The PDK used here is IHP SG13G2 with a modified .lib file: the timing, capacitance and power values were changed, while the .lef, .gds and wire RC files are unchanged. All results below are for the modified .lib, and differ from what the original PDK gives.

<file path="src/rtl/clock_pkg.sv">
// Shared calendar definitions for the century clock: month numbers,
// day-count width, and leap-year / month-length helpers.
package clock_pkg;

    localparam int DAYS_W = 5;

    localparam logic [3:0] JAN = 4'd1;
    localparam logic [3:0] FEB = 4'd2;
    localparam logic [3:0] MAR = 4'd3;
    localparam logic [3:0] APR = 4'd4;
    localparam logic [3:0] MAY = 4'd5;
    localparam logic [3:0] JUN = 4'd6;
    localparam logic [3:0] JUL = 4'd7;
    localparam logic [3:0] AUG = 4'd8;
    localparam logic [3:0] SEP = 4'd9;
    localparam logic [3:0] OCT = 4'd10;
    localparam logic [3:0] NOV = 4'd11;
    localparam logic [3:0] DEC = 4'd12;

    // mode 0: every fourth year; mode 1: full Gregorian century rule
    function automatic logic is_leap(input int year, input int mode);
        if (mode == 0)
            return (year % 4) == 0;
        return ((year % 4) == 0) && (((year % 100) != 0) || ((year % 400) == 0));
    endfunction

    function automatic logic [DAYS_W-1:0] days_in_month(input logic [3:0] month, input logic leap);
        case (month)
            FEB:                               return leap ? DAYS_W'(29) : DAYS_W'(28);
            APR, JUN, SEP, NOV:                return DAYS_W'(30);
            JAN, MAR, MAY, JUL, AUG, OCT, DEC: return DAYS_W'(31);
            default:                           return DAYS_W'(31);
        endcase
    endfunction

endpackage

</file>
<file path="src/rtl/day_calendar_if.sv">
// Signal bundle between the day counter and its neighbours (hour counter,
// month/year counters, setup panel). weekday exists only with DAY_OF_WEEK_EN.
interface day_calendar_if
    import clock_pkg::*;
#(
    parameter int DAY_W   = 6,
    parameter int MONTH_W = 6,
    parameter int YEAR_W  = 7
);
    // Pulses (done_hour, set_inc, set_dec, done_day) are single-cycle levels
    // sampled on the rising clock edge; there is no backpressure.
    logic               done_hour;
    logic               setup_day;
    logic               set_inc;
    logic               set_dec;
    logic [MONTH_W-1:0] curr_month;
    logic [YEAR_W-1:0]  curr_year;
    logic [DAY_W-1:0]   day;
    logic               done_day;
    logic [DAYS_W-1:0]  dim;
    logic               month_err;
`ifdef DAY_OF_WEEK_EN
    logic [2:0]         weekday;
`endif

    modport master (
        output done_hour, setup_day, set_inc, set_dec, curr_month, curr_year,
`ifdef DAY_OF_WEEK_EN
        input  weekday,
`endif
        input  day, done_day, dim, month_err
    );

    modport slave (
        input  done_hour, setup_day, set_inc, set_dec, curr_month, curr_year,
`ifdef DAY_OF_WEEK_EN
        output weekday,
`endif
        output day, done_day, dim, month_err
    );

endinterface

</file>
<file path="src/rtl/day_calendar_month_len.sv">
// Combinational month length: days in the selected month of the selected
// year, with an error flag for out-of-range month numbers.
module month_len
    import clock_pkg::*;
#(
    parameter int MONTH_W   = 6,
    parameter int YEAR_W    = 7,
    parameter int BASE_YEAR = 2000,
    parameter int LEAP_MODE = 1
) (
    input  logic [MONTH_W-1:0] curr_month,
    input  logic [YEAR_W-1:0]  curr_year,
    output logic [DAYS_W-1:0]  dim,
    output logic               month_err
);

    int   full_year;
    logic leap;

    always_comb begin
        full_year = BASE_YEAR + int'(curr_year);
        leap      = is_leap(full_year, LEAP_MODE);
        month_err = (curr_month == '0) || (curr_month > MONTH_W'(12));
        // an invalid month counts as a long month so the day never clamps to junk
        dim       = month_err ? DAYS_W'(31) : days_in_month(curr_month[3:0], leap);
    end

endmodule

</file>
<file path="src/rtl/day_calendar.sv">
// Day-of-month counter: clamp on month/year change, setup inc/dec, run
// advance with rollover pulse. Optional weekday register under DAY_OF_WEEK_EN.
module day_calendar
    import clock_pkg::*;
#(
    parameter int DAY_W     = 6,
    parameter int MONTH_W   = 6,
    parameter int YEAR_W    = 7,
    parameter int BASE_YEAR = 2000,
    parameter int LEAP_MODE = 1
`ifdef DAY_OF_WEEK_EN
    , parameter int RESET_WEEKDAY = 6
`endif
) (
    input  logic          clk,
    input  logic          rst,
    day_calendar_if.slave bus
);

    localparam logic [DAY_W-1:0] DAY_ONE = DAY_W'(1);

    logic [DAYS_W-1:0] dim;
    logic              month_err;
    logic [DAY_W-1:0]  dim_d;
    logic [DAY_W-1:0]  day_q;
    logic              done_q;
`ifdef DAY_OF_WEEK_EN
    logic [2:0]        wd_q;
`endif

    month_len #(
        .MONTH_W  (MONTH_W),
        .YEAR_W   (YEAR_W),
        .BASE_YEAR(BASE_YEAR),
        .LEAP_MODE(LEAP_MODE)
    ) u_month_len (
        .curr_month(bus.curr_month),
        .curr_year (bus.curr_year),
        .dim       (dim),
        .month_err (month_err)
    );

    assign dim_d         = DAY_W'(dim);
    assign bus.dim       = dim;
    assign bus.month_err = month_err;
    assign bus.day       = day_q;
    assign bus.done_day  = done_q;
`ifdef DAY_OF_WEEK_EN
    assign bus.weekday   = wd_q;
`endif

    always_ff @(posedge clk or negedge rst) begin
        if (!rst) begin
            day_q  <= DAY_ONE;
            done_q <= 1'b0;
`ifdef DAY_OF_WEEK_EN
            wd_q   <= 3'(RESET_WEEKDAY);
`endif
        end else begin
            done_q <= 1'b0;
            // a shorter month/year took effect: pull the day back first, ignore everything else
            if (day_q > dim_d) begin
                day_q <= dim_d;
            end else if (bus.setup_day) begin
                if (bus.set_inc && !bus.set_dec)
                    day_q <= (day_q == dim_d) ? DAY_ONE : day_q + DAY_ONE;
                else if (bus.set_dec && !bus.set_inc)
                    day_q <= (day_q == DAY_ONE) ? dim_d : day_q - DAY_ONE;
            end else if (bus.done_hour) begin
                if (day_q == dim_d) begin
                    day_q  <= DAY_ONE;
                    done_q <= 1'b1;
                end else begin
                    day_q  <= day_q + DAY_ONE;
                end
`ifdef DAY_OF_WEEK_EN
                wd_q <= (wd_q == 3'd6) ? 3'd0 : wd_q + 3'd1;
`endif
            end
        end
    end

endmodule

</file>
<file path="src/flat_wrapper.sv">
// flat-port wrapper written by rule: the top's interface ports become plain ports
module day_calendar_flat import clock_pkg::*;
#(
    parameter int DAY_W     = 6,
    parameter int MONTH_W   = 6,
    parameter int YEAR_W    = 7,
    parameter int BASE_YEAR = 2000,
    parameter int LEAP_MODE = 1

)
  (clk, rst, bus_done_hour, bus_setup_day, bus_set_inc, bus_set_dec, bus_curr_month, bus_curr_year, bus_day, bus_done_day, bus_dim, bus_month_err);
  day_calendar_if #(.DAY_W(DAY_W), .MONTH_W(MONTH_W), .YEAR_W(YEAR_W)) bus_i ();
  input  logic clk;
  input  logic rst;
  input wire logic [$bits(bus_i.done_hour)-1:0] bus_done_hour;
  input wire logic [$bits(bus_i.setup_day)-1:0] bus_setup_day;
  input wire logic [$bits(bus_i.set_inc)-1:0] bus_set_inc;
  input wire logic [$bits(bus_i.set_dec)-1:0] bus_set_dec;
  input wire logic [$bits(bus_i.curr_month)-1:0] bus_curr_month;
  input wire logic [$bits(bus_i.curr_year)-1:0] bus_curr_year;
  output wire logic [$bits(bus_i.day)-1:0] bus_day;
  output wire logic [$bits(bus_i.done_day)-1:0] bus_done_day;
  output wire logic [$bits(bus_i.dim)-1:0] bus_dim;
  output wire logic [$bits(bus_i.month_err)-1:0] bus_month_err;
  assign bus_i.done_hour = bus_done_hour;
  assign bus_i.setup_day = bus_setup_day;
  assign bus_i.set_inc = bus_set_inc;
  assign bus_i.set_dec = bus_set_dec;
  assign bus_i.curr_month = bus_curr_month;
  assign bus_i.curr_year = bus_curr_year;
  assign bus_day = bus_i.day;
  assign bus_done_day = bus_i.done_day;
  assign bus_dim = bus_i.dim;
  assign bus_month_err = bus_i.month_err;
  day_calendar #(.DAY_W(DAY_W), .MONTH_W(MONTH_W), .YEAR_W(YEAR_W), .BASE_YEAR(BASE_YEAR), .LEAP_MODE(LEAP_MODE)) u_core (.clk(clk), .rst(rst), .bus(bus_i));
endmodule
</file>
<file path="config.mk">
export PLATFORM = ihp-sg13g2
export DESIGN_NAME = day_calendar_flat
export DESIGN_NICKNAME = d
export VERILOG_FILES = /design/src/rtl/clock_pkg.sv /design/src/rtl/day_calendar_if.sv /design/src/rtl/day_calendar_month_len.sv /design/src/rtl/day_calendar.sv /design/src/flat_wrapper.sv
export SDC_FILE = /design/constraint.sdc
export NUM_CORES = 1
export LEC_CHECK = 0
export BUFFER_PORTS_ARGS = -buffer_cell sg13g2_buf_2
export CORE_AREA = 18 18 81 84
export CTS_CLUSTER_SIZE = 4
export DETAILED_ROUTE_END_ITERATION = 6
export DIE_AREA = 0 0 99 102
export LIB_FILES = /design/modified/sg13g2_stdcell_typ_1p20V_25C.lib
export PLACE_DENSITY_LB_ADDON = 0.12
export SYNTH_ARGS = -nofsm -noshare
export SYNTH_HDL_FRONTEND = slang
export SYNTH_HIERARCHICAL = 1
export SYNTH_SLANG_ARGS = --single-unit
</file>
<file path="constraint.sdc">
create_clock -name clk -period 1.65 [get_ports clk]
set_clock_uncertainty 0.15 [all_clocks]
set_input_delay 0.33 -clock clk [delete_from_list [all_inputs] [get_ports clk]]
set_output_delay 0.33 -clock clk [all_outputs]
set_load 0.1 [all_outputs]
</file>
<file path="ihp-sg13g2_excerpts/config.mk">
# Excerpt of ihp-sg13g2/config.mk
# The design's config.mk overrides what is set with ?=.
export DONT_USE_CELLS += \
sg13g2_lgcp_1 \
sg13g2_sighold \
sg13g2_slgcp_1 \
sg13g2_dfrbp_2
export MIN_ROUTING_LAYER    ?= Metal2
export MAX_ROUTING_LAYER    ?= Metal5
</file>
<file path="ihp-sg13g2_excerpts/tech.lef">
# Excerpt of ihp-sg13g2/lef/sg13g2_tech.lef
LAYER Metal1
  TYPE ROUTING ;
  DIRECTION HORIZONTAL ;
  PITCH 0.42 ;
  WIDTH 0.16 ;
END Metal1
LAYER Metal2
  TYPE ROUTING ;
  DIRECTION VERTICAL ;
  PITCH 0.48 ;
  WIDTH 0.20 ;
END Metal2
LAYER Metal3
  TYPE ROUTING ;
  DIRECTION HORIZONTAL ;
  PITCH 0.42 ;
  WIDTH 0.20 ;
END Metal3
LAYER Metal4
  TYPE ROUTING ;
  DIRECTION VERTICAL ;
  PITCH 0.48 ;
  WIDTH 0.20 ;
END Metal4
LAYER Metal5
  TYPE ROUTING ;
  DIRECTION HORIZONTAL ;
  PITCH 0.42 ;
  WIDTH 0.20 ;
END Metal5
# Excerpt of ihp-sg13g2/lef/sg13g2_stdcell.lef
SITE CoreSite
  CLASS CORE ;
  SIZE 0.48 BY 3.78 ;
END CoreSite
</file>
<file path="ihp-sg13g2_excerpts/setRC.tcl">
# Excerpt of ihp-sg13g2/setRC.tcl
# Resistance in kohm and capacitance in pF, per um of wire. Final timing uses extracted values instead.
set_layer_rc -layer Metal2 -resistance 2.53519E-03 -capacitance 1.69121E-04
set_layer_rc -layer Metal3 -resistance 1.54329E-03 -capacitance 1.82832E-04
set_layer_rc -layer Metal4 -resistance 6.31424E-04 -capacitance 1.66454E-04
set_layer_rc -layer Metal5 -resistance 6.84051E-04 -capacitance 8.57431E-05
set_wire_rc -signal -resistance 2.07259E-03 -capacitance 1.73072E-04
set_wire_rc -clock -resistance 2.48603E-03 -capacitance 1.44812E-04
</file>
<file path="ihp-sg13g2_excerpts/modified/cells.lib">
/* modified .lib (not the original values) */
/* An excerpt, not the whole library; the values are the modified ones that the flow read. It holds,
   for a selection of cell families, the type with the most total area after synthesis. Some cells
   of the worst setup path after synthesis are included. Delay tables are given for some arcs of
   that path, cut to the rows and columns near its slews and loads. Where several tables fit an
   arc's edges, the slowest sets its delay; tables that set no delay on this path are left out. The
   other tables are samples, cut to their first index points. Everything else is left out. */
/* /design/modified/sg13g2_stdcell_typ_1p20V_25C.lib (modified) */
library (sg13g2_stdcell_typ_1p20V_25C) {
  delay_model : table_lookup;
  capacitive_load_unit (1,pf);
  leakage_power_unit : "1pW";
  time_unit : "1ns";
  voltage_unit : "1V";
  nom_voltage : 1.2;
  power_lut_template (POWER_7x7ds1) {
    variable_1 : input_transition_time;
    variable_2 : total_output_net_capacitance;
  }
  lu_table_template (TIMING_DELAY_7x7ds1) {
    variable_1 : input_net_transition;
    variable_2 : total_output_net_capacitance;
  }
  power_lut_template (passive_POWER_7x1ds1) {
    variable_1 : input_transition_time;
  }
  cell (sg13g2_a21oi_1) {
    area : 9.072;
    cell_leakage_power : 83.5682;
    pin (Y) {
      direction : "output";
      function : "!((A1*A2)+B1)";
      timing () {
        related_pin : "A2";
        timing_sense : negative_unate;
        timing_type : combinational;
        cell_fall (TIMING_DELAY_7x7ds1) {
          index_1 ("0.0186, 0.0966");
          index_2 ("0.001, 0.0234, 0.039");
          values ( \
            "0.0494108, 0.156215, 0.228546", \
            "0.0819535, 0.198409, 0.27134" \
          );
        }
      }
      internal_power () {
        related_pin : "B1";
        rise_power (POWER_7x7ds1) {
          index_1 ("0.0186, 0.0966");
          index_2 ("0.001, 0.0234, 0.039");
          values ( \
            "0.00282212, 0.00338519, 0.00333325", \
            "0.00274732, 0.00307201, 0.00313245" \
          );
        }
      }
    }
    pin (A1) {
      direction : "input";
      capacitance : 0.00265225;
    }
    pin (A2) {
      direction : "input";
      capacitance : 0.00268355;
    }
    pin (B1) {
      direction : "input";
      capacitance : 0.0025329;
    }
  }
  cell (sg13g2_and2_1) {
    area : 9.072;
    cell_leakage_power : 105.96;
    pin (X) {
      direction : "output";
      function : "(A*B)";
      timing () {
        related_pin : "A";
        timing_sense : positive_unate;
        timing_type : combinational;
        cell_rise (TIMING_DELAY_7x7ds1) {
          index_1 ("0.0186, 0.0966, 0.174");
          index_2 ("0.001, 0.0234, 0.039");
          values ( \
            "0.0742532, 0.151292, 0.200239", \
            "0.110306, 0.188434, 0.237297", \
            "0.133964, 0.213018, 0.262134" \
          );
        }
      }
    }
    pin (A) {
      direction : "input";
      capacitance : 0.00251713;
    }
    pin (B) {
      direction : "input";
      capacitance : 0.00251076;
    }
  }
  cell (sg13g2_buf_4) {
    area : 14.5152;
    cell_leakage_power : 391.331;
    pin (X) {
      direction : "output";
      function : "A";
      timing () {
        related_pin : "A";
        timing_sense : positive_unate;
        timing_type : combinational;
        cell_rise (TIMING_DELAY_7x7ds1) {
          index_1 ("0.0186, 0.0966");
          index_2 ("0.001, 0.0936, 0.156");
          values ( \
            "0.0701541, 0.145007, 0.188589", \
            "0.111436, 0.18746, 0.230816" \
          );
        }
      }
    }
    pin (A) {
      direction : "input";
      capacitance : 0.00325789;
    }
  }
  cell (sg13g2_dfrbpq_1) {
    area : 48.9888;
    cell_leakage_power : 597.304;
    pin (Q) {
      direction : "output";
      function : "IQ";
      timing () {
        related_pin : "CLK";
        timing_sense : non_unate;
        timing_type : rising_edge;
        cell_rise (TIMING_DELAY_7x7ds1) {
          index_1 ("0.0186, 0.0966, 0.174");
          index_2 ("0.001, 0.0234, 0.039");
          values ( \
            "0.187574, 0.265867, 0.317846", \
            "0.23266, 0.311642, 0.363761", \
            "0.263462, 0.3423, 0.394405" \
          );
        }
      }
    }
    pin (CLK) {
      direction : "input";
      capacitance : 0.00224344;
      internal_power () {
        rise_power (passive_POWER_7x1ds1) {
          index_1 ("0.0186, 0.0966");
          values ( \
            "0.0117096, 0.0113001" \
          );
        }
      }
    }
    pin (D) {
      direction : "input";
      capacitance : 0.00114989;
    }
    pin (RESET_B) {
      direction : "input";
      capacitance : 0.00412019;
    }
    ff (IQ,IQN) {
      clear : "RESET_B'";
      clocked_on : "CLK";
      next_state : "D";
    }
  }
  cell (sg13g2_inv_1) {
    area : 5.4432;
    cell_leakage_power : 69.3035;
    pin (Y) {
      direction : "output";
      function : "!(A)";
      timing () {
        related_pin : "A";
        timing_sense : negative_unate;
        timing_type : combinational;
        cell_rise (TIMING_DELAY_7x7ds1) {
          index_1 ("0.0186, 0.0966");
          index_2 ("0.001, 0.0234, 0.039");
          values ( \
            "0.0197421, 0.081501, 0.123012", \
            "0.0382401, 0.122284, 0.165448" \
          );
        }
      }
    }
    pin (A) {
      direction : "input";
      capacitance : 0.00249468;
    }
  }
  cell (sg13g2_nand2_1) {
    area : 7.2576;
    pin (Y) {
      direction : "output";
      function : "!(A*B)";
      timing () {
        related_pin : "A";
        timing_sense : negative_unate;
        timing_type : combinational;
        cell_fall (TIMING_DELAY_7x7ds1) {
          index_1 ("0.0186, 0.0966, 0.174");
          index_2 ("0.001, 0.0234, 0.039");
          values ( \
            "0.0244209, 0.100555, 0.152185", \
            "0.0428743, 0.134135, 0.186443", \
            "0.0532759, 0.16297, 0.218854" \
          );
        }
      }
    }
    pin (A) {
      direction : "input";
      capacitance : 0.00282821;
    }
    pin (B) {
      direction : "input";
      capacitance : 0.00291856;
    }
  }
  cell (sg13g2_nand2b_1) {
    area : 9.072;
    cell_leakage_power : 155.628;
    pin (Y) {
      direction : "output";
      function : "!(!A_N*B)";
    }
    pin (A_N) {
      direction : "input";
      capacitance : 0.00219734;
    }
    pin (B) {
      direction : "input";
      capacitance : 0.00296486;
    }
  }
  cell (sg13g2_nand4_1) {
    area : 10.8864;
    pin (Y) {
      direction : "output";
      function : "!(A*B*C*D)";
      timing () {
        related_pin : "D";
        timing_sense : negative_unate;
        timing_type : combinational;
        cell_fall (TIMING_DELAY_7x7ds1) {
          index_1 ("0.0186, 0.0966");
          index_2 ("0.001, 0.0234, 0.039");
          values ( \
            "0.0671946, 0.211321, 0.310586", \
            "0.0881231, 0.234888, 0.334445" \
          );
        }
      }
    }
    pin (A) {
      direction : "input";
      capacitance : 0.00281361;
    }
    pin (B) {
      direction : "input";
      capacitance : 0.00295013;
    }
    pin (C) {
      direction : "input";
      capacitance : 0.00296849;
    }
    pin (D) {
      direction : "input";
      capacitance : 0.00293935;
    }
  }
  cell (sg13g2_nor2_1) {
    area : 7.2576;
    cell_leakage_power : 106.971;
    pin (Y) {
      direction : "output";
      function : "!(A+B)";
      timing () {
        related_pin : "A";
        timing_sense : negative_unate;
        timing_type : combinational;
        cell_rise (TIMING_DELAY_7x7ds1) {
          index_1 ("0.0186, 0.0966");
          index_2 ("0.001, 0.0234");
          values ( \
            "0.0322999, 0.133146", \
            "0.0505202, 0.157111" \
          );
        }
      }
    }
    pin (A) {
      direction : "input";
      capacitance : 0.0026758;
    }
    pin (B) {
      direction : "input";
      capacitance : 0.00256877;
    }
  }
  cell (sg13g2_o21ai_1) {
    area : 9.072;
    cell_leakage_power : 117.775;
    pin (Y) {
      direction : "output";
      function : "!((A1+A2)*B1)";
      timing () {
        related_pin : "A1";
        timing_sense : negative_unate;
        timing_type : combinational;
        cell_rise (TIMING_DELAY_7x7ds1) {
          index_1 ("0.0186, 0.0966, 0.174");
          index_2 ("0.001, 0.0234");
          values ( \
            "0.0534732, 0.178902", \
            "0.0762786, 0.204826", \
            "0.0911072, 0.227012" \
          );
        }
      }
      internal_power () {
        related_pin : "B1";
        rise_power (POWER_7x7ds1) {
          index_1 ("0.0186, 0.0966");
          index_2 ("0.001, 0.0234");
          values ( \
            "0.00248564, 0.00323941", \
            "0.00226054, 0.00289299" \
          );
        }
      }
    }
    pin (A1) {
      direction : "input";
      capacitance : 0.00273096;
    }
    pin (A2) {
      direction : "input";
      capacitance : 0.00270589;
    }
    pin (B1) {
      direction : "input";
      capacitance : 0.0025998;
    }
  }
  cell (sg13g2_or2_1) {
    area : 9.072;
    cell_leakage_power : 144.768;
    pin (X) {
      direction : "output";
      function : "(A+B)";
      timing () {
        related_pin : "A";
        timing_sense : positive_unate;
        timing_type : combinational;
        cell_rise (TIMING_DELAY_7x7ds1) {
          index_1 ("0.0186, 0.0966, 0.174");
          index_2 ("0.001, 0.0234");
          values ( \
            "0.069331, 0.150479", \
            "0.115042, 0.196834", \
            "0.144521, 0.227383" \
          );
        }
      }
    }
    pin (A) {
      direction : "input";
      capacitance : 0.00261688;
    }
    pin (B) {
      direction : "input";
      capacitance : 0.00243495;
    }
  }
  cell (sg13g2_tiehi) {
    area : 7.2576;
    cell_leakage_power : 52.2595;
    pin (L_HI) {
      direction : "output";
      function : "1";
    }
  }
  cell (sg13g2_xnor2_1) {
    area : 14.5152;
    cell_leakage_power : 253.197;
    pin (Y) {
      direction : "output";
      function : "!(A^B)";
      timing () {
        related_pin : "B";
        timing_sense : positive_unate;
        timing_type : combinational;
        when : "A";
        cell_fall (TIMING_DELAY_7x7ds1) {
          index_1 ("0.6408, 1.263");
          index_2 ("0.001, 0.0234");
          values ( \
            "0.237802, 0.361593", \
            "0.298807, 0.432704" \
          );
        }
      }
    }
    pin (A) {
      direction : "input";
      capacitance : 0.00421634;
    }
    pin (B) {
      direction : "input";
      capacitance : 0.00381623;
    }
  }
}
</file>
Results with the modified .lib:
Yosys cells after proc, flatten, opt, wreduce, memory -nomap -nowiden --
Index checks and enable logic that the tools add are counted.
Operators by class: add/sub/neg operators 3, $mul 0, divide/modulo/power cells 2, order comparisons 2, equality and inequality tests 8, shift-type cells 0, mux-type cells 14, bitwise operators 1, reductions and logical operators 15
Operators by type and width (count):
- $logic_not A32 Y1 | 2
- $mux W6 | 7
- $mod A32 B10 Y32 const B | 1
- $mod A32 B8 Y32 const B | 1
- $reduce_bool A32 Y1 | 1
- $add A11 B7 Y12 const A | 1
- $eq A4 B3 Y1 const B | 2
- $eq A4 B4 Y1 const B | 2
- $add A6 B1 Y6 const B | 1
- $eq A6 B1 Y1 const B | 1
- $eq A6 B5 Y1 | 1
- $gt A6 B4 Y1 const B | 1
- $gt A6 B5 Y1 | 1
- $logic_not A6 Y1 | 1
- $sub A6 B1 Y6 const B | 1
- $mux W1 | 5
- $mux W5 | 1
- $eq A4 B2 Y1 const B | 1
- $ne A4 B1 Y1 const B | 1
- $pmux W2 S2 | 1
- $reduce_or A4 Y1 | 1
- $logic_and A1 B1 Y1 | 3
- $reduce_bool A3 Y1 | 1
- $logic_not A1 Y1 | 2
- other kinds (4) | 5
Storage, ports and cells: flip-flop bits (word level) 7, latch bits 0, memory bits (writable) 0, memory bits (read-only) 0, bits of input ports 19, output and inout port bits 13, word-level logic and storage cells 47, memories kept 0

Longest topological paths before layout --
depth in word-level cells 13, depth in mapped cells 11

Modules after synthesis --
The synthesis kept the hierarchy.
Modules (own cells, without submodules):
- day_calendar | instances 1, cells each 107, area an instance 1338.9 µm²
- month_len | instances 1, cells each 22, area an instance 194.1 µm²

Worst setup path before layout --
OpenSTA, ideal clock, no wires.
kind input to register, start input bus_curr_year[4], end register u_core.day_q[1], in the netlist u_core/bus.day[1], data arrival time 1793 ps, data required time 1352 ps, setup slack -441 ps, stages on the path 10, path through nor2_1 nand4_1 nand3_1 nand3_1 xnor2_1 nor4_2 nand2_1 a22oi_1 a21oi_1 a21o_1
On the way: cells in the longest elaborated chain, start to end 13, elaborated cells between the ends (all ways) 20
Ends and longest elaborated chain:
- from (decl) | RTL line flat_wrapper.sv:20 | input wire logic [$bits(bus_i.curr_year)-1:0] bus_curr_year;
- $add A11 B7 Y12 (*) | RTL line day_calendar_month_len.sv:21 | full_year = BASE_YEAR + int'(curr_year);
- $mod A32 B8 Y32 / $mod A32 B10 Y32 (equally long branches) | RTL line clock_pkg.sv:24 | return ((year % 4) == 0) && (((year % 100) != 0) || ((year % 400) == 0));
- $reduce_bool A32 Y1 / $logic_not A32 Y1 (equally long branches) | RTL line clock_pkg.sv:24
- $logic_or A1 B1 Y1 (*) | RTL line clock_pkg.sv:24
- $logic_and A1 B1 Y1 (*) | RTL line clock_pkg.sv:24
- $mux W1 (*) | RTL line clock_pkg.sv:29 | FEB: return leap ? DAYS_W'(29) : DAYS_W'(28);
- $pmux W2 S2 (*) | RTL line clock_pkg.sv:28 | case (month)
- $mux W5 (*) | RTL line day_calendar_month_len.sv:25 | dim = month_err ? DAYS_W'(31) : days_in_month(curr_month[3:0], leap);
- via bus_dim[0] | RTL line flat_wrapper.sv:23 | output wire logic [$bits(bus_i.dim)-1:0] bus_dim;
- parallel branches: the longest is 5 deep, another holds $gt A6 B5 Y1
- to (signal assigned) | RTL line day_calendar.sv:63 | day_q <= dim_d;
- to (signal assigned) | RTL line day_calendar.sv:66 | day_q <= (day_q == dim_d) ? DAY_ONE : day_q + DAY_ONE;
- to (signal assigned) | RTL line day_calendar.sv:68 | day_q <= (day_q == DAY_ONE) ? dim_d : day_q - DAY_ONE;
- to (decl) | RTL line day_calendar.sv:25 | logic [DAY_W-1:0] day_q;
Mark *: on every way through the listed nets, which the timed path passes. The select of a mux whose other input is x is not followed. A chain may end at the register's enable or synchronous reset.

Worst setup path after layout --
start input bus_curr_year[4], end register u_core.day_q[0], in the netlist u_core/bus.day[0]
On the way: cells in the longest elaborated chain, start to end 13, elaborated cells between the ends (all ways) 22
Ends and longest elaborated chain (RTL line):
- $add A11 B7 Y12 (*) | day_calendar_month_len.sv:21
- $mod A32 B8 Y32 / $mod A32 B10 Y32 (equally long branches) | clock_pkg.sv:24
- $reduce_bool A32 Y1 / $logic_not A32 Y1 (equally long branches) | clock_pkg.sv:24
- $logic_or A1 B1 Y1 (*) | clock_pkg.sv:24
- $logic_and A1 B1 Y1 (*) | clock_pkg.sv:24
- $mux W1 (*) | clock_pkg.sv:29
- $pmux W2 S2 (*) | clock_pkg.sv:28
- $mux W5 (*) | day_calendar_month_len.sv:25
- parallel branches: the longest is 5 deep, another holds $gt A6 B5 Y1
Mark *: on every way between the ends. The select of a mux whose other input is x is not followed.

The excerpt's cells in the synthesized netlist --
Cells by type:
- dfrbpq_1 | count 7, area 342.9 µm²
- a21oi_1 | count 13, area 117.9 µm²
- o21ai_1 | count 10, area 90.7 µm²
- nor2_1 | count 12, area 87.1 µm²
- xnor2_1 | count 4, area 58.1 µm²
- nand2b_1 | count 6, area 54.4 µm²
- buf_4 | count 3, area 43.5 µm²
- nand2_1 | count 6, area 43.5 µm²
- inv_1 | count 7, area 38.1 µm²
- nand4_1 | count 2, area 21.8 µm²
- and2_1 | count 2, area 18.1 µm²
- or2_1 | count 2, area 18.1 µm²
- tiehi | count 1, area 7.3 µm²
- other types (14) | count 54, area 591.3 µm²
- total | count 129, area 1533.0 µm²

Cell delays on the worst setup path before layout --
OpenSTA, ideal clock, no wires.
Start of the path: kind input to register, input arrival 0.3300 ns
Arc by arc:
- nor2_1 | timing arc A to Y, edge in and out fall to rise, slew at the input 0.0000 ns, fanout 1, output load 0.0031 pF, arc delay 0.0371 ns, arrival at the output 0.3671 ns
- nand4_1 | timing arc D to Y, edge in and out rise to fall, slew at the input 0.0321 ns, fanout 1, output load 0.0028 pF, arc delay 0.0824 ns, arrival at the output 0.4494 ns
- nand3_1 | timing arc A to Y, edge in and out fall to rise, slew at the input 0.0568 ns, fanout 1, output load 0.0030 pF, arc delay 0.0356 ns, arrival at the output 0.4850 ns
- nand3_1 | timing arc B to Y, edge in and out rise to fall, slew at the input 0.0274 ns, fanout 4, output load 0.1089 pF, arc delay 0.5685 ns, arrival at the output 1.0535 ns
- xnor2_1 | timing arc B to Y, edge in and out fall to fall, slew at the input 0.7181 ns, fanout 1, output load 0.0047 pF, arc delay 0.2661 ns, arrival at the output 1.3196 ns
- nor4_2 | timing arc D to Y, edge in and out fall to rise, slew at the input 0.1420 ns, fanout 2, output load 0.0055 pF, arc delay 0.0962 ns, arrival at the output 1.4158 ns
- nand2_1 | timing arc A to Y, edge in and out rise to fall, slew at the input 0.0940 ns, fanout 5, output load 0.0130 pF, arc delay 0.0911 ns, arrival at the output 1.5069 ns
- a22oi_1 | timing arc B2 to Y, edge in and out fall to rise, slew at the input 0.0764 ns, fanout 1, output load 0.0027 pF, arc delay 0.0905 ns, arrival at the output 1.5974 ns
- a21oi_1 | timing arc A2 to Y, edge in and out rise to fall, slew at the input 0.0728 ns, fanout 1, output load 0.0023 pF, arc delay 0.0784 ns, arrival at the output 1.6758 ns
- a21o_1 | timing arc B1 to X, edge in and out fall to fall, slew at the input 0.0493 ns, fanout 1, output load 0.0012 pF, arc delay 0.1168 ns, arrival at the output 1.7926 ns
End of the path: data arrival time 1.7926 ns, data required time 1.3515 ns, setup slack -0.4411 ns

Results with the modified .lib:
==> flow_summary.json <==
{
  "end_kind": "flop",
  "max_freq_mhz": 644,
  "power.density_nw_per_um2": 689,
  "max_slew_margin_pct": 91.4,
  "crit_path_start": "bus_curr_year[4]",
  "wl_per_cell_um": 21.4,
  "insertion_delay_ps": 150,
  "drt.antenna.violating_nets": 0,
  "metal4_length_um": 73,
  "fin_crit_sh_pct": 94.1,
  "vias_per_cell": 5.59,
  "antenna_found_initial": 0,
  "grt_overflow": 0,
  "fp.dieArea_um2": 10100,
  "synth_top_cell_by_area": "dfrbpq_1",
  "tightest_slew_ps": 216,
  "cts.root.buffer_cell": "buf_2",
  "cts_hold_buf": 0,
  "worstHoldStart": "bus_done_hour",
  "grt_pass1_vias": 1013,
  "yosys-top-cells-area": "dfrbpq_1, a21oi_1, o21ai_1, a21o_1, nor2_1",
  "synth_cells": 129,
  "final_common_cell": "buf_2",
  "cts_buffers": 3,
  "syn_area_um2": 1530,
  "fp.dieW_um": 99,
  "leakage_nw": 128,
  "num_rows": 17,
  "yosysTopAreaCellShare_pct": 22.4,
  "setup_tns_ps": 0,
  "gr-usage-all-layers_pct": 5.28,
  "ys_seq_area_share_pct": 22.4,
  "drv_slew": 0,
  "rsz0062_at_grt": "no",
  "vias": 983,
  "drc_errors": 0,
  "hold_viol_final": 0,
  "core-area_um2": 4010,
  "clockBufferDepth": 2,
  "drt-metal2-wl_um": 2140,
  "drive_above_1_share_pct": 22.7,
  "n_antenna_cell": 0,
  "place.gp.congestion": 0.490,
  "required_ps": 1500,
  "ys.flop_type": "dfrbpq_1",
  "nNetsFinal": 196,
  "crit_fanout": 4,
  "grt_max_degree": 9,
  "vdd_drop_max_mv": 5.96,
  "post-place-ws_ps": -123,
  "fill_cells": 265,
  "area.growth.synth_to_final_pct": 26.5,
  "multi_input_area_um2": 1040,
  "dp_hpwl_um": 3160,
  "h-tree-depth": 1,
  "cp.arrival_ps": 1400,
  "fin_crit_ps": 1550,
  "synth_seq_cells": 7,
  "grt_pass1_wl_um": 6030,
  "r2r-start": "u_core/bus.day[0]",
  "setup_viol": 0,
  "drv_cap": 0,
  "dr.first_iter.drc_count": 99,
  "criticalPathCategory": "in -> reg",
  "dr.pass1.iters": 4,
  "yosysUniqueCellTypes": 27,
  "min_path_type": "in -> reg",
  "avgSynthCellArea_um2": 11.9,
  "clkTransAtPathRegs_ps": 40,
  "ys_warn_count": 5,
  "drt_wl_total_um": 3770,
  "dpl.cell_count": 171,
  "final_cells": 176,
  "regArea_um2": 343,
  "cts_tree": "built",
  "setup_slack_ps": 97.4,
  "status": "finished clean",
  "clock_sinks": 7,
  "drv_fanout": 0,
  "critPathLaunchType": "primary input",
  "total_power_mw": 1.34,
  "well_tap_count": 0,
  "die_y_um": 102,
  "io-pin-count": 32,
  "wl_metal3_um": 1550,
  "final_cell_mix": "buf_2, buf_1, nor2_1",
  "floorplan.initialDensity_pct": 38.2,
  "io_buffers": 28
}
sequential cells by signal, summed over array words and instances, names as in the netlist:
signal	cells
u_core/bus.day	6
u_core/bus.done_day	1
worst paths after layout:
check	endpoint	slack (ps)	cells past startpoint
min in group asynchronous	u_core/bus.day[0]	280	1
min reg2reg	u_core/bus.day[5]	310	2
min	u_core/bus.done_day	190	3
max in group asynchronous	u_core/bus.day[3]	1050	1
max	u_core/bus.day[0]	100	12
max reg2reg	u_core/bus.day[0]	260	7
final cells by class:
cell class              instances  area share, %
clock buffers                   4           1.87
tie cells                       3           1.12
multi-input cells             101           53.5
inverters                       8           2.53
repair buffers                 53           23.3
flip-flops and latches          7           17.7
kinds of logic after synthesis:
group | Yosys count | synth area share, %
AOI/OAI and AO/OA | 38 | 25.8
xor gates and xnor gates | 8 | 7.57
buffers and inverters | 20 | 10.8
other | 1 | 0.473
DFF | 7 | 22.4
and+or+nand+nor | 55 | 33.0
metal layers:
layer   vias to the layer above  track usage, %  share of wire (%)
Metal5                        -               0               0.19
Metal4                        2          0.0940                1.9
Metal3                       21            8.47                 41
Metal2                      418            13.0                 57
Metal1                      542               -                  -
worst max-delay path, stage by stage:
cell and delay [ps]:
buf_2 60, nor2_2 40, nand4_1 70, nand3_1 40
nand3_1 100, xnor2_1 170, nor4_2 130, nand2_1 120
buf_1 100, o21ai_1 100, nand2b_1 80, a22oi_1 70
cells in the mapped netlist, types with 2 or more instances:
library cell,count
dfrbpq_1,7
nand3_1,5
nor2b_1,6
nor4_1,2
nand2b_1,6
nand2_1,6
xor2_1,4
a22oi_1,5
buf_2,4
a21o_1,7
buf_4,3
a221oi_1,3
buf_1,5
nor3_1,8
o21ai_1,10
nor2_1,12
or2_1,2
nand4_1,2
and2_1,2
a21oi_1,13
nor4_2,2
xnor2_1,4
inv_1,7
per-stage QoR:
step / area (um^2) / util [%] / hold WS [ps]
floorplan: 1550 / - / 263
global placement: 1860 / 46.4 / 296
detailed placement: 1860 / 46.4 / 291
CTS: 1900 / 47.3 / 185
global route: 1940 / 48.4 / 187
finish: 1940 / 48.4 / 189
timing repair:
action	4_1_cts	5_1_grt
endpoints found under the setup margin	0	5
setup buffers	0	2
resized for setup	0	6
power breakdown:
group	internal [mW]	switching (mW)
Combinational	0.311	0.539
Sequential	0.341	0.0679
Clock	0.0411	0.0368
Total	0.693	0.644
No activity file was read; power rests on OpenSTA's default activity.
